--- src/rtl/wildcard_lookup_arbiter_if.sv ---
// Bundles the requester-side and match-stage-side signals of the wildcard lookup arbiter.
// The arbiter connects through the slave modport; the environment drives the master side.
interface wildcard_lookup_arbiter_if #(
    parameter int NUM_REQ        = 5,
    parameter int KEY_WIDTH      = 64,
    parameter int DATA_WIDTH     = 32,
    parameter int PKT_SIZE_WIDTH = 12,
    parameter int TAG_DEPTH_BITS = 3
);
    logic [NUM_REQ-1:0]                req_vld;
    logic [NUM_REQ*KEY_WIDTH-1:0]      req_key;
    logic [NUM_REQ*PKT_SIZE_WIDTH-1:0] req_pkt_size;
    logic [NUM_REQ-1:0]                req_rdy;

    logic [KEY_WIDTH-1:0]              flow_entry;
    logic [PKT_SIZE_WIDTH-1:0]         pkt_size;
    logic                              flow_entry_vld;
    logic                              wildcard_match_rdy;

    logic                              wildcard_data_vld;
    logic                              wildcard_hit;
    logic [DATA_WIDTH-1:0]             wildcard_data;

    logic [NUM_REQ-1:0]                rsp_vld;
    logic                              rsp_hit;
    logic [DATA_WIDTH-1:0]             rsp_data;

    logic [TAG_DEPTH_BITS:0]           outstanding;
    logic                              rsp_orphan_err;

    modport slave (
        input  req_vld, req_key, req_pkt_size, wildcard_match_rdy,
               wildcard_data_vld, wildcard_hit, wildcard_data,
        output req_rdy, flow_entry, pkt_size, flow_entry_vld,
               rsp_vld, rsp_hit, rsp_data, outstanding, rsp_orphan_err
    );

    modport master (
        output req_vld, req_key, req_pkt_size, wildcard_match_rdy,
               wildcard_data_vld, wildcard_hit, wildcard_data,
        input  req_rdy, flow_entry, pkt_size, flow_entry_vld,
               rsp_vld, rsp_hit, rsp_data, outstanding, rsp_orphan_err
    );
endinterface

--- src/rtl/wildcard_lookup_arbiter.sv ---
// Round-robin arbiter sharing the wildcard match lookup port among NUM_REQ requesters,
// with a tag FIFO that steers in-order results back to the requester that issued them.
module wildcard_lookup_arbiter #(
    parameter int NUM_REQ        = 5,
    parameter int KEY_WIDTH      = 64,
    parameter int DATA_WIDTH     = 32,
    parameter int PKT_SIZE_WIDTH = 12,
    parameter int TAG_DEPTH_BITS = 3
) (
    input  logic                     clk,
    input  logic                     reset,
    wildcard_lookup_arbiter_if.slave bus
);
    localparam int IDX_W     = (NUM_REQ > 1) ? $clog2(NUM_REQ) : 1;
    localparam int TAG_DEPTH = 1 << TAG_DEPTH_BITS;

    logic [IDX_W-1:0]          rrPtr_q, rrPtr_d;
    logic [IDX_W-1:0]          tagFifo_q [TAG_DEPTH];
    logic [TAG_DEPTH_BITS-1:0] wrPtr_q, rdPtr_q;
    logic [TAG_DEPTH_BITS:0]   outstanding_q, outstanding_d;

    logic [KEY_WIDTH-1:0]      flowEntry_q, flowEntry_d;
    logic [PKT_SIZE_WIDTH-1:0] pktSize_q, pktSize_d;
    logic                      flowEntryVld_q;
    logic [NUM_REQ-1:0]        rspVld_q, rspVld_d;
    logic                      rspHit_q, rspHit_d;
    logic [DATA_WIDTH-1:0]     rspData_q, rspData_d;
    logic                      orphanErr_q, orphanErr_d;

    logic                      grantAllowed;
    logic                      grantVld;
    logic [IDX_W-1:0]          grantIdx;
    logic [IDX_W:0]            scanIdx;
    logic [NUM_REQ-1:0]        reqRdy;
    logic                      push, pop, orphan;
    logic [IDX_W-1:0]          headTag;

    // Reset gates the grant so req_rdy reads 0 while the block is held in reset.
    assign grantAllowed = reset && bus.wildcard_match_rdy &&
                          (outstanding_q < (TAG_DEPTH_BITS+1)'(TAG_DEPTH));

    always_comb begin
        grantVld = 1'b0;
        grantIdx = '0;
        scanIdx  = '0;
        for (int k = 0; k < NUM_REQ; k++) begin
            scanIdx = {1'b0, rrPtr_q} + (IDX_W+1)'(k);
            if (scanIdx >= (IDX_W+1)'(NUM_REQ)) begin
                scanIdx = scanIdx - (IDX_W+1)'(NUM_REQ);
            end
            if (grantAllowed && !grantVld && bus.req_vld[scanIdx[IDX_W-1:0]]) begin
                grantVld = 1'b1;
                grantIdx = scanIdx[IDX_W-1:0];
            end
        end
    end

    always_comb begin
        reqRdy      = '0;
        flowEntry_d = flowEntry_q;
        pktSize_d   = pktSize_q;
        for (int i = 0; i < NUM_REQ; i++) begin
            if (grantVld && (grantIdx == IDX_W'(i))) begin
                reqRdy[i]   = 1'b1;
                flowEntry_d = bus.req_key[i*KEY_WIDTH +: KEY_WIDTH];
                pktSize_d   = bus.req_pkt_size[i*PKT_SIZE_WIDTH +: PKT_SIZE_WIDTH];
            end
        end
    end

    // A push in the same cycle does not make the FIFO non-empty for an arriving result.
    assign push    = grantVld;
    assign pop     = bus.wildcard_data_vld && (outstanding_q != '0);
    assign orphan  = bus.wildcard_data_vld && (outstanding_q == '0);
    assign headTag = tagFifo_q[rdPtr_q];

    always_comb begin
        rrPtr_d       = rrPtr_q;
        outstanding_d = outstanding_q;
        rspVld_d      = '0;
        rspHit_d      = rspHit_q;
        rspData_d     = rspData_q;
        orphanErr_d   = orphanErr_q | orphan;

        if (grantVld) begin
            rrPtr_d = (grantIdx == IDX_W'(NUM_REQ-1)) ? '0 : grantIdx + IDX_W'(1);
        end

        if (push && !pop) begin
            outstanding_d = outstanding_q + 1'b1;
        end else if (pop && !push) begin
            outstanding_d = outstanding_q - 1'b1;
        end

        if (pop) begin
            rspHit_d  = bus.wildcard_hit;
            rspData_d = bus.wildcard_data;
            for (int i = 0; i < NUM_REQ; i++) begin
                if (headTag == IDX_W'(i)) begin
                    rspVld_d[i] = 1'b1;
                end
            end
        end
    end

    always_ff @(posedge clk or negedge reset) begin
        if (!reset) begin
            rrPtr_q        <= '0;
            wrPtr_q        <= '0;
            rdPtr_q        <= '0;
            outstanding_q  <= '0;
            flowEntry_q    <= '0;
            pktSize_q      <= '0;
            flowEntryVld_q <= 1'b0;
            rspVld_q       <= '0;
            rspHit_q       <= 1'b0;
            rspData_q      <= '0;
            orphanErr_q    <= 1'b0;
            for (int i = 0; i < TAG_DEPTH; i++) begin
                tagFifo_q[i] <= '0;
            end
        end else begin
            rrPtr_q        <= rrPtr_d;
            outstanding_q  <= outstanding_d;
            flowEntry_q    <= flowEntry_d;
            pktSize_q      <= pktSize_d;
            flowEntryVld_q <= grantVld;
            rspVld_q       <= rspVld_d;
            rspHit_q       <= rspHit_d;
            rspData_q      <= rspData_d;
            orphanErr_q    <= orphanErr_d;
            if (push) begin
                tagFifo_q[wrPtr_q] <= grantIdx;
                wrPtr_q            <= wrPtr_q + 1'b1;
            end
            if (pop) begin
                rdPtr_q <= rdPtr_q + 1'b1;
            end
        end
    end

    assign bus.req_rdy        = reqRdy;
    assign bus.flow_entry     = flowEntry_q;
    assign bus.pkt_size       = pktSize_q;
    assign bus.flow_entry_vld = flowEntryVld_q;
    assign bus.rsp_vld        = rspVld_q;
    assign bus.rsp_hit        = rspHit_q;
    assign bus.rsp_data       = rspData_q;
    assign bus.outstanding    = outstanding_q;
    assign bus.rsp_orphan_err = orphanErr_q;

endmodule
--- src/flat_wrapper.sv ---
// flat-port wrapper written by rule: the top's interface ports become plain ports
module wildcard_lookup_arbiter_flat 
#(
    parameter int NUM_REQ        = 5,
    parameter int KEY_WIDTH      = 64,
    parameter int DATA_WIDTH     = 32,
    parameter int PKT_SIZE_WIDTH = 12,
    parameter int TAG_DEPTH_BITS = 3
)
  (clk, reset, bus_req_vld, bus_req_key, bus_req_pkt_size, bus_wildcard_match_rdy, bus_wildcard_data_vld, bus_wildcard_hit, bus_wildcard_data, bus_req_rdy, bus_flow_entry, bus_pkt_size, bus_flow_entry_vld, bus_rsp_vld, bus_rsp_hit, bus_rsp_data, bus_outstanding, bus_rsp_orphan_err);
  wildcard_lookup_arbiter_if #(.NUM_REQ(NUM_REQ), .KEY_WIDTH(KEY_WIDTH), .DATA_WIDTH(DATA_WIDTH), .PKT_SIZE_WIDTH(PKT_SIZE_WIDTH), .TAG_DEPTH_BITS(TAG_DEPTH_BITS)) bus_i ();
  input  logic clk;
  input  logic reset;
  input wire logic [$bits(bus_i.req_vld)-1:0] bus_req_vld;
  input wire logic [$bits(bus_i.req_key)-1:0] bus_req_key;
  input wire logic [$bits(bus_i.req_pkt_size)-1:0] bus_req_pkt_size;
  input wire logic [$bits(bus_i.wildcard_match_rdy)-1:0] bus_wildcard_match_rdy;
  input wire logic [$bits(bus_i.wildcard_data_vld)-1:0] bus_wildcard_data_vld;
  input wire logic [$bits(bus_i.wildcard_hit)-1:0] bus_wildcard_hit;
  input wire logic [$bits(bus_i.wildcard_data)-1:0] bus_wildcard_data;
  output wire logic [$bits(bus_i.req_rdy)-1:0] bus_req_rdy;
  output wire logic [$bits(bus_i.flow_entry)-1:0] bus_flow_entry;
  output wire logic [$bits(bus_i.pkt_size)-1:0] bus_pkt_size;
  output wire logic [$bits(bus_i.flow_entry_vld)-1:0] bus_flow_entry_vld;
  output wire logic [$bits(bus_i.rsp_vld)-1:0] bus_rsp_vld;
  output wire logic [$bits(bus_i.rsp_hit)-1:0] bus_rsp_hit;
  output wire logic [$bits(bus_i.rsp_data)-1:0] bus_rsp_data;
  output wire logic [$bits(bus_i.outstanding)-1:0] bus_outstanding;
  output wire logic [$bits(bus_i.rsp_orphan_err)-1:0] bus_rsp_orphan_err;
  assign bus_i.req_vld = bus_req_vld;
  assign bus_i.req_key = bus_req_key;
  assign bus_i.req_pkt_size = bus_req_pkt_size;
  assign bus_i.wildcard_match_rdy = bus_wildcard_match_rdy;
  assign bus_i.wildcard_data_vld = bus_wildcard_data_vld;
  assign bus_i.wildcard_hit = bus_wildcard_hit;
  assign bus_i.wildcard_data = bus_wildcard_data;
  assign bus_req_rdy = bus_i.req_rdy;
  assign bus_flow_entry = bus_i.flow_entry;
  assign bus_pkt_size = bus_i.pkt_size;
  assign bus_flow_entry_vld = bus_i.flow_entry_vld;
  assign bus_rsp_vld = bus_i.rsp_vld;
  assign bus_rsp_hit = bus_i.rsp_hit;
  assign bus_rsp_data = bus_i.rsp_data;
  assign bus_outstanding = bus_i.outstanding;
  assign bus_rsp_orphan_err = bus_i.rsp_orphan_err;
  wildcard_lookup_arbiter #(.NUM_REQ(NUM_REQ), .KEY_WIDTH(KEY_WIDTH), .DATA_WIDTH(DATA_WIDTH), .PKT_SIZE_WIDTH(PKT_SIZE_WIDTH), .TAG_DEPTH_BITS(TAG_DEPTH_BITS)) u_core (.clk(clk), .reset(reset), .bus(bus_i));
endmodule
--- config.mk ---
export PLATFORM = ihp-sg13g2
export DESIGN_NAME = wildcard_lookup_arbiter_flat
export DESIGN_NICKNAME = d
export VERILOG_FILES = /design/src/rtl/wildcard_lookup_arbiter_if.sv /design/src/rtl/wildcard_lookup_arbiter.sv /design/src/flat_wrapper.sv
export SDC_FILE = /design/constraint.sdc
export NUM_CORES = 1
export LEC_CHECK = 0
export ABC_AREA = 1
export BUFFER_PORTS_ARGS = -buffer_cell sg13g2_buf_2
export CAP_MARGIN = 25
export CORE_ASPECT_RATIO = 0.7
export CORE_MARGIN = 35
export CORE_UTILIZATION = 35
export DETAILED_ROUTE_END_ITERATION = 8
export MAX_ROUTING_LAYER = Metal4
export SYNTH_ARGS = -nofsm -noshare
export SYNTH_HDL_FRONTEND = slang
export SYNTH_SLANG_ARGS = --single-unit
--- constraint.sdc ---
create_clock -name clk -period 5.8 [get_ports clk]
set_clock_uncertainty 0.15 [all_clocks]
set_input_delay 0 -clock clk [delete_from_list [all_inputs] [get_ports clk]]
set_output_delay 0 -clock clk [all_outputs]
set_load 0.05 [all_outputs]
==> results of run 1 <==
## critical path, delay by kind of cell (launching register included)
kind,cells,cell delay (ns)
compound gates,2,0.23
buf+inv,14,2.65
flops,1,0.20
simple gates,13,0.90
## final cells by class
class / instances / area share (%)
clock inverters: 7 / 0.126
repair buffers: 913 / 31.1
flip-flops and latches: 153 / 24.8
clock buffers: 49 / 7.35
inverters: 101 / 1.94
multi-input cells: 1111 / 34.6
## through the flow
step	power [mW]	cell area, um^2	hold WS, ns	setup WS [ns]	util, %
CTS	8.62	30200	0.0528	1.58	53.8
detailed placement	6.37	24700	0.0418	2.34	44.1
floorplan	5.33	20000	-0.0530	3.60	-
finish	8.67	30200	0.112	1.56	53.8
global route	9.16	30200	0.0594	1.23	53.8
global placement	6.31	24700	0.0315	2.46	44.1
## path summary, 6_finish.rpt
path / slack [ns] / start / endpoint
max: 1.56 / u_core.rrPtr_q[1]$_DFFE_PN0P_ / u_core.bus.flow_entry[16]$_DFFE_PN0P_
min: 0.11 / bus_wildcard_data[27] / u_core.bus.rsp_data[27]$_DFFE_PN0P_
max reg2reg: 1.56 / u_core.rrPtr_q[1]$_DFFE_PN0P_ / u_core.bus.flow_entry[16]$_DFFE_PN0P_
min reg2reg: 0.14 / u_core.bus.pkt_size[4]$_DFFE_PN0P_ / u_core.bus.pkt_size[4]$_DFFE_PN0P_
max in group asynchronous: 3.89 / reset / u_core.bus.flow_entry[14]$_DFFE_PN0P_
min in group asynchronous: 0.18 / reset / u_core.bus.pkt_size[6]$_DFFE_PN0P_
## metal layers
layer | track usage, % | vias up | wire length, um
Metal1 | - | 6630 | -
Metal2 | 26.8 | 6382 | 43600
Metal3 | 17.1 | 434 | 36300
Metal4 | 0.402 | 0 | 3180
Metal5 | - | - | 0
## registers in the layout, indices dropped and copies added (netlist names), 4 cells and up
| register | flops |
|---|---|
| u_core.bus.outstanding | 4 |
| u_core.bus.flow_entry | 64 |
| u_core.bus.pkt_size | 12 |
| u_core.tagFifo_q | 24 |
| u_core.bus.rsp_vld | 5 |
| u_core.bus.rsp_data | 32 |
## timing repair
action / in CTS / in global routing
hold endpoints to repair: 114 / 0
setup buffers: 0 / 0
hold buffers: 198 / 0
gates resized for setup: 0 / 0
## cell families after synthesis
logic type	count (synthesis)	synth area share, %
compound gates	302	14.9
xor+xnor	6	0.436
buf+inv	211	10.1
flops	153	37.5
mux	33	3.00
simple gates	770	34.1
## cell usage after synthesis
library cell,number
a21oi_2,1
a22oi_1,2
nand3_1,132
nand4_1,3
nor4_2,6
xnor2_1,6
nor2_2,8
nand2_2,171
inv_4,3
inv_2,4
buf_4,9
buf_1,60
o21ai_1,45
buf_2,20
dfrbpq_1,153
nand2b_1,14
nand2b_2,10
nor2b_2,4
nand3b_1,19
inv_8,1
buf_16,9
inv_1,93
nor2_1,83
nand2_1,314
mux2_1,33
a221oi_1,3
buf_8,12
a21oi_1,193
nor3_1,3
nor2b_1,2
a21o_1,58
and2_1,1
## power groups by stage
stage                     clock network, mW  registers (mW)  logic, mW
after global routing                   1.74            2.34       5.07
after global placement                    0            2.30       4.01
after CTS                              1.69            2.30       4.62
after floorplan                           0            2.80       2.54
final                                  1.68            2.30       4.68
after detailed placement                  0            2.30       4.07
==> results.yml, run 1 <==
run_status:
  status: "finished with violations"
  violations: "fanout limit"
sta:
  final-setup-viol-count: 0
  post-route-period-util_pct: 73.1
  fmax_mhz: 236
  drv_fanout: 1
  final.setup.tns_ns: 0
  report.final.hold_viol_count: 0
  rsz0062_at_grt: "no"
  final.min_clock_period_ns: 4.24
  finalMaxSlewViolations: 0
  relSlewSlack_pct: 85.7
  tightest_slew_ns: 0.359
yosys:
  avgSynthCellArea_um2: 13.6
  syn_nets: 1897
  yosysTopAreaCellShare_pct: 37.5
  synth_top_area_cell: "dfrbpq_1"
  synth_area_um2: 20000
  ys_seq_area_share_pct: 37.5
  ys_types: 32
  synth-seq-cells: 153
  synthTopCellsByArea: "dfrbpq_1 37%, nand2_1 11%, nand2_2 9.3%, a21oi_1 8.8%, nand3_1 6.0%"
  syn_inst: 1475
  yosys_warnings: 1
floorplanning:
  die_area_um2: 96000
  core_area_um2: 56100
  ios: 547
  num_rows: 52
  initial_core_util_pct: 35.6
  die_h_um: 270
  fp.dieW_um: 356
  tap_cells: 0
power_and_ir_drop:
  powerDensity_nw_per_um2: 287
  peakVddDrop_mv: 8.88
  switchingPower_mw: 3.50
  p_seq_share_pct: 26.6
  switching_share_pct: 40.3
  p_leak_nw: 1880
  clock_power_share_pct: 19.4
  combPwrFrac_pct: 54.0
  p_int_mw: 5.17
critical_path:
  crit_path_end_kind: "flop"
  startpoint_type: "flop"
  crit_type: "reg -> reg"
  worstPathMaxFanout: 8
  cp_common_cell: "buf_1"
  critPathMaxStageDelay_ns: 0.40
  reg2reg_depth: 29
  critical_path_arrival_ns: 4.26
  slowest_stage: "dlygate4sd3_1"
  required_ns: 5.81
min_path:
  min_path_type: "in -> reg"
  worstHoldPathCells: 3
finish:
  layout_commonest_cell: "buf_2"
  nets: 2751
  nFillCells: 3218
  area_delta_synth_final_pct: 51.2
  multi_input_area_um2: 10500
  seqCellArea_um2: 7500
  instances_no_fill: 2334
  antennaDiodeCount: 0
  drive_gt1_share_pct: 34.4
  most-common-layout-cells: "546 x buf_2, 314 x nand2_1, 198 x dlygate4sd3_1"
global_routing:
  grt_antenna_before_repair: 0
  grt_pass1_wl_mm: 116
  grt_max_degree: 17
  first_global_vias: 13900
  grt_overflow: 0
  grt_use_total_pct: 15.0
clock_tree:
  clockBufferDepth: 3
  h-tree-depth: 5
  clockRootBuffer: "buf_16"
  clock_latency_ns: 0.29
  clk_pin_slew_worst_paths_ns: 0.02
  cts_tree: "built"
  cts-buffers-inserted: 49
  clock_sinks: 153
placed_design:
  io_buffers: 546
  dp.cells: 2080
  hpwl_mm: 68.9
  place_congestion: 0.784
detailed_routing:
  drcViolationCount: 0
  routedWlPerCell_um: 35.6
  via_count: 13400
  drt_iter0_markers: 1047
  ant_nets: 0
  vias_per_cell: 5.76
  dr.pass1.iters: 5
  detail_route.wirelength_mm: 83.1
job:
  cap_violations: 0
Note: power is estimated with default switching activity, not from simulation.
==> run 2: changes to the inputs <==
clock period = 4.24 ns   (was 5.8 ns; I/O delays follow)
==> run 2 against run 1 <==
  * The run still ends with fanout limit unresolved
  * Global-route usage decreased by 0.20 points
  * Sequential share of layout area about the same
  * Sequential cell count unchanged
  * Register-to-register slack worse by 1.2 ns
  * Via count fell by 1.1%
  * Core utilization about the same
  * Final area barely moved
  * Critical path depth shrank 1
  * Non-clock buffer count increased by 2
  * Die area did not move
  * Highest routed layer unchanged
==> results.yml, run 2 (synthesis gave the netlist of run 1 again) <==
run_status:
  status: "finished with violations"
  violations: "fanout limit"
floorplanning:
  ios: 547
  num_rows: 52
  initial_core_util_pct: 35.6
  die_h_um: 270
  die_area_um2: 96000
  tap_cells: 0
  core_area_um2: 56100
  fp.dieW_um: 356
job:
  cap_violations: 0
critical_path:
  critPathTopFamily: "buffers and inverters"
  r2r_setup_slack_ns: 0.39
  slowest_stage: "dlygate4sd3_1"
  crit_type: "reg -> reg"
  worstPathMaxFanout: 8
  path_depth: 28
  required_ns: 4.26
  crit_path_end_kind: "flop"
  crit-reg2reg-launch: "u_core.rrPtr_q[1]$_DFFE_PN0P_"
  critical_path_arrival_ns: 3.87
  rr_endpoint: "u_core.bus.flow_entry[32]$_DFFE_PN0P_"
  startpoint_type: "flop"
  crit_buf_inv: 8
  critPathMaxStageDelay_ns: 0.40
  reg2reg_depth: 28
detailed_routing:
  dr.pass1.iters: 4
  vias_per_cell: 5.69
  routedWlPerCell_um: 35.1
  drt_iter0_markers: 1208
  detail_route.wirelength_mm: 81.9
  via_count: 13300
  ant_nets: 0
  drcViolationCount: 0
global_routing:
  grt_max_degree: 17
  grt_overflow: 0
  grt_use_total_pct: 14.8
  grt_pass1_wl_mm: 113
  grt_antenna_before_repair: 0
  first_global_vias: 13700
sta:
  final.min_clock_period_ns: 3.85
  report.final.hold_viol_count: 0
  fmax_mhz: 260
  final.setup.tns_ns: 0
  relSlewSlack_pct: 84.5
  finalMaxSlewViolations: 0
  tightest_slew_ns: 0.389
  drv_fanout: 1
  rsz0062_at_grt: "no"
  post-route-period-util_pct: 90.8
  final-setup-viol-count: 0
min_path:
  worstHoldPathCells: 3
  hold_end: "u_core.bus.rsp_data[29]$_DFFE_PN0P_"
  worstHoldStart: "bus_wildcard_data[29]"
  min_path_type: "in -> reg"
placed_design:
  io_buffers: 546
  hpwl_mm: 68.7
  place_congestion: 0.789
power_and_ir_drop:
  p_total_mw: 11.9
  p_leak_nw: 1870
  powerDensity_nw_per_um2: 392
  peakVddDrop_mv: 20.1
finish:
  nets: 2753
  seqCellArea_um2: 7500
  antennaDiodeCount: 0
  multi_input_area_um2: 10500
  layout_commonest_cell: "buf_2"
  most-common-layout-cells: "547 x buf_2, 314 x nand2_1, 198 x dlygate4sd3_1"
  area_delta_synth_final_pct: 51.3
  drive_gt1_share_pct: 34.4
  final_util_pct: 53.9
  largest_reg_flops: 64
  nFillCells: 3241
clock_tree:
  h-tree-depth: 5
  clk_pin_slew_worst_paths_ns: 0.02
  clock_latency_ns: 0.29
  clockBufferDepth: 3
  post-cts-setup-buffers: 0
  cts-buffers-inserted: 49
  clockRootBuffer: "buf_16"
  clock_sinks: 153
  cts_tree: "built"
[run 2: cell types whose count changed in the layout (fill, tap and decap cells not counted)]
cell,delta
buf_2,+1
buf_1,+1
[run 2: final cells by class]
type	instances	share of cell area (%)
timing repair buffer	915	31.2
clock buffer	49	7.35
inverter	101	1.94
clock inverter	7	0.126
multi-input combinational	1111	34.6
sequential	153	24.8
[run 2: how the worst max path moves through the flow]
stage,start,end,slack [ns]
finish,u_core.rrPtr_q[1]$_DFFE_PN0P_,u_core.bus.flow_entry[32]$_DFFE_PN0P_,0.39
global route,u_core.rrPtr_q[1]$_DFFE_PN0P_,u_core.bus.flow_entry[32]$_DFFE_PN0P_,0.11
CTS,u_core.rrPtr_q[1]$_DFFE_PN0P_,u_core.bus.flow_entry[32]$_DFFE_PN0P_,0.44
detailed placement,u_core.rrPtr_q[1]$_DFFE_PN0P_,u_core.bus.flow_entry[44]$_DFFE_PN0P_,1.16
global placement,u_core.rrPtr_q[1]$_DFFE_PN0P_,u_core.bus.flow_entry[32]$_DFFE_PN0P_,1.24
floorplan,u_core.bus.outstanding[3]$_DFFE_PN0P_,u_core.bus.flow_entry[41]$_DFFE_PN0P_,2.04
[run 2: what timing repair did]
item                      4_1_cts  5_1_grt
hold buffers                  198        0
gates resized for setup         0        0
hold endpoints to repair      122        0
[run 2: metrics by stage]
step / worst slack (ns) / std cells / hold WS, ns / instance area [um^2]
final: 0.391 / 2336 / 0.120 / 30200
after detailed placement: 1.16 / 2082 / 0.0354 / 24700
after global placement: 1.24 / 2082 / 0.0312 / 24700
after global routing: 0.114 / 2336 / 0.0820 / 30200
after CTS: 0.445 / 2336 / 0.0667 / 30200
after floorplan: 2.04 / 1475 / -0.0530 / 20000
[run 2: power breakdown]
group          switching, mW  internal [mW]
Combinational           3.93           2.50
Sequential             0.245           2.89
Clock                  0.612           1.68
[run 2: worst reg2reg max path: cells and delay by family (launching register included)]
kind	cells	stage delay (ns)
flops	1	0.20
simple gates	20	1.47
buf+inv	8	1.92
[run 2: layer usage]
metal	track usage, %	vias up	wire length (um)
Metal5	-	-	0
Metal4	0.481	0	3490
Metal3	17.1	426	36100
Metal2	26.1	6243	42300
Metal1	-	6632	-
==> run 3: changes to the inputs <==
ABC_AREA = not set   (was 1)
==> run 3 against run 2 <==
  * The flow still finishes with violations (fanout limit)
  * Worst setup slack gained 0.15 ns
  * Routed wire length down 11%
  * Clock power shrank 29%
  * Die area is 13% lower
  * Clock-buffer cell count stayed put
  * Fmax rose by 4.1%
  * Synthesized cell count down 39%
  * Non-clock buffer count fell by 28
  * Worst hold slack worse by 0.076 ns
  * Largest cell class is now non-clock buffers
  * Highest routed layer unchanged
==> results.yml, run 3 <==
yosys:
  synthMuxAreaShare_pct: 24.1
  synth_area_um2: 16800
  syn_inst: 902
  ys.flop_type: "dfrbpq_1"
  synth-seq-cells: 153
  yosysTopAreaCellShare_pct: 44.8
  avgSynthCellArea_um2: 18.6
  synth_most_common_cell: "mux2_1"
  synth_top_area_cell: "dfrbpq_1"
  syn_nets: 1324
  synthTopCellsByArea: "dfrbpq_1 45%, mux2_1 23%, a22oi_1 9.1%, nand2_1 4.9%, buf_4 2.0%"
  yosys_warnings: 1
  synth-compound-area-share_pct: 12.0
  ys_seq_area_share_pct: 44.8
  synth-xor-area-share_pct: 0.780
  synth_commonest_cells: "210 x mux2_1, 153 x dfrbpq_1, 141 x a22oi_1"
  synth_comb_area_leader: "multiplexers"
  synth-simple-area-share_pct: 11.8
  ys_types: 33
sta:
  final.setup.tns_ns: 0
  report.final.hold_viol_count: 0
  rsz0062_at_grt: "no"
  final-setup-viol-count: 0
  relSlewSlack_pct: 72.4
  finalMaxSlewViolations: 0
  drv_fanout: 1
  tightest_slew_ns: 0.691
  final.min_clock_period_ns: 3.70
  fmax_mhz: 270
  post-route-period-util_pct: 87.2
detailed_routing:
  ant_nets: 0
  via_count: 10700
  drcViolationCount: 0
  dr.pass1.iters: 4
  vias_per_cell: 6.12
  detail_route.wirelength_mm: 72.9
  routedWlPerCell_um: 41.5
  drt_iter0_markers: 715
power_and_ir_drop:
  switching_share_pct: 35.6
  switchingPower_mw: 3.81
  powerDensity_nw_per_um2: 401
  combPwrFrac_pct: 54.6
  p_total_mw: 10.7
  p_leak_nw: 1490
  p_seq_share_pct: 30.2
  clock_power_share_pct: 15.2
  p_int_mw: 6.89
  peakVddDrop_mv: 5.26
clock_tree:
  cts-buffers-inserted: 49
  h-tree-depth: 5
  clockBufferDepth: 3
  clock_sinks: 153
  clock_latency_ns: 0.37
  cts_tree: "built"
  cts_resized: 0
  clockRootBuffer: "buf_8"
  clk_pin_slew_worst_paths_ns: 0.03
floorplanning:
  die_area_um2: 83900
  num_rows: 47
  ios: 547
  die_h_um: 253
  fp.dieW_um: 332
  initial_core_util_pct: 36.1
  core_area_um2: 46400
  tap_cells: 0
global_routing:
  grt_use_total_pct: 15.0
  grt_overflow: 0
  grt_antenna_before_repair: 0
  first_global_vias: 11500
  grt_pass1_wl_mm: 101
  grt_max_degree: 17
finish:
  layout_commonest_cell: "buf_2"
  drive_gt1_share_pct: 34.5
  nets: 2172
  largest_reg_flops: 64
  area_delta_synth_final_pct: 59.2
  antennaDiodeCount: 0
  most-common-layout-cells: "547 x buf_2, 211 x dlygate4sd3_1, 210 x mux2_1"
run_status:
  violations: "fanout limit"
  status: "finished with violations"
critical_path:
  crit_type: "reg -> reg"
  rr_endpoint: "u_core.bus.flow_entry[56]$_DFFE_PN0P_"
  startpoint_type: "flop"
  critical_path_arrival_ns: 3.80
  crit_path_end_kind: "flop"
  r2r_setup_slack_ns: 0.54
  worstPathMaxFanout: 8
  reg2reg_depth: 15
  crit_start: "u_core.rrPtr_q[2]$_DFFE_PN0P_"
  required_ns: 4.34
  crit_end: "u_core.bus.flow_entry[56]$_DFFE_PN0P_"
  crit-reg2reg-launch: "u_core.rrPtr_q[2]$_DFFE_PN0P_"
placed_design:
  place_congestion: 0.834
  io_buffers: 546
  hpwl_mm: 60.5
min_path:
  worstHoldStart: "bus_wildcard_data[19]"
  min_path_type: "in -> reg"
job:
  cap_violations: 0
## run 3: power groups by stage
stage / sequential, mW / combinational (mW) / clock, mW
finish: 3.24 / 5.85 / 1.63
CTS: 3.24 / 5.77 / 1.64
detailed placement: 3.24 / 4.73 / 0
floorplan: 4.02 / 2.56 / 0
global placement: 3.23 / 4.68 / 0
global route: 3.29 / 6.23 / 1.71
## run 3: layer usage
| metal | up-vias | wire, um | track usage (%) |
|---|---|---|---|
| Metal3 | 337 | 35200 | 19.0 |
| Metal4 | 0 | 2410 | 0.179 |
| Metal1 | 5133 | - | - |
| Metal5 | - | 0 | - |
| Metal2 | 5264 | 35300 | 24.9 |
## run 3: cells by family after synthesis
family	count (synthesis)
and+or+nand+nor	234
muxes	216
AOI/OAI and AO/OA	187
DFF	153
buffers and inverters	103
xor gates and xnor gates	9
## run 3: worst max-delay path: stages, from the launching register on
cell	delay, ns
dfrbpq_1	0.21
buf_1	0.18
buf_1	0.19
inv_1	0.15
a21o_1	0.13
a221oi_1	0.35
or2_1	0.16
a21oi_1	0.07
a22oi_1	0.38
buf_4	0.27
buf_1	0.21
buf_1	0.28
mux2_1	0.22
a22oi_1	0.11
nand2_1	0.10
dlygate4sd3_1	0.40
## run 3: layout make-up
class / instances / area [um^2]
multi-input combinational: 646 / 8160
timing repair buffer: 887 / 9400
clock inverter: 7 / 38.1
inverter: 13 / 76.2
sequential: 153 / 7500
fill: 2387 / 19700
clock buffer: 49 / 1500
## run 3: metrics by stage
step           cells  hold slack, ns  utilization (%)  instance area, um^2  worst slack [ns]
2_1_floorplan    902         -0.0530                -                16800              2.15
3_3_place_gp    1488          0.0392             46.7                21700              1.19
3_5_place_dp    1488          0.0417             46.7                21700              1.07
4_1_cts         1755        0.000801             57.5                26700             0.713
5_1_grt         1755         0.00192             57.5                26700             0.423
6_report        1755          0.0448             57.5                26700             0.542
## run 3: repair_timing
action,in CTS,in global routing
hold endpoints to repair,126,0
hold buffers,211,0
setup buffers,0,0
## run 3: worst min-delay path by stage
stage,endpoint,cells after the start
after floorplan,u_core.bus.flow_entry[0]$_DFFE_PN0P_,0
after global placement,u_core.bus.rsp_data[9]$_DFFE_PN0P_,2
after detailed placement,u_core.bus.rsp_data[5]$_DFFE_PN0P_,2
after CTS,u_core.bus.rsp_data[14]$_DFFE_PN0P_,3
after global routing,u_core.bus.rsp_data[15]$_DFFE_PN0P_,3
final,u_core.bus.rsp_data[19]$_DFFE_PN0P_,3
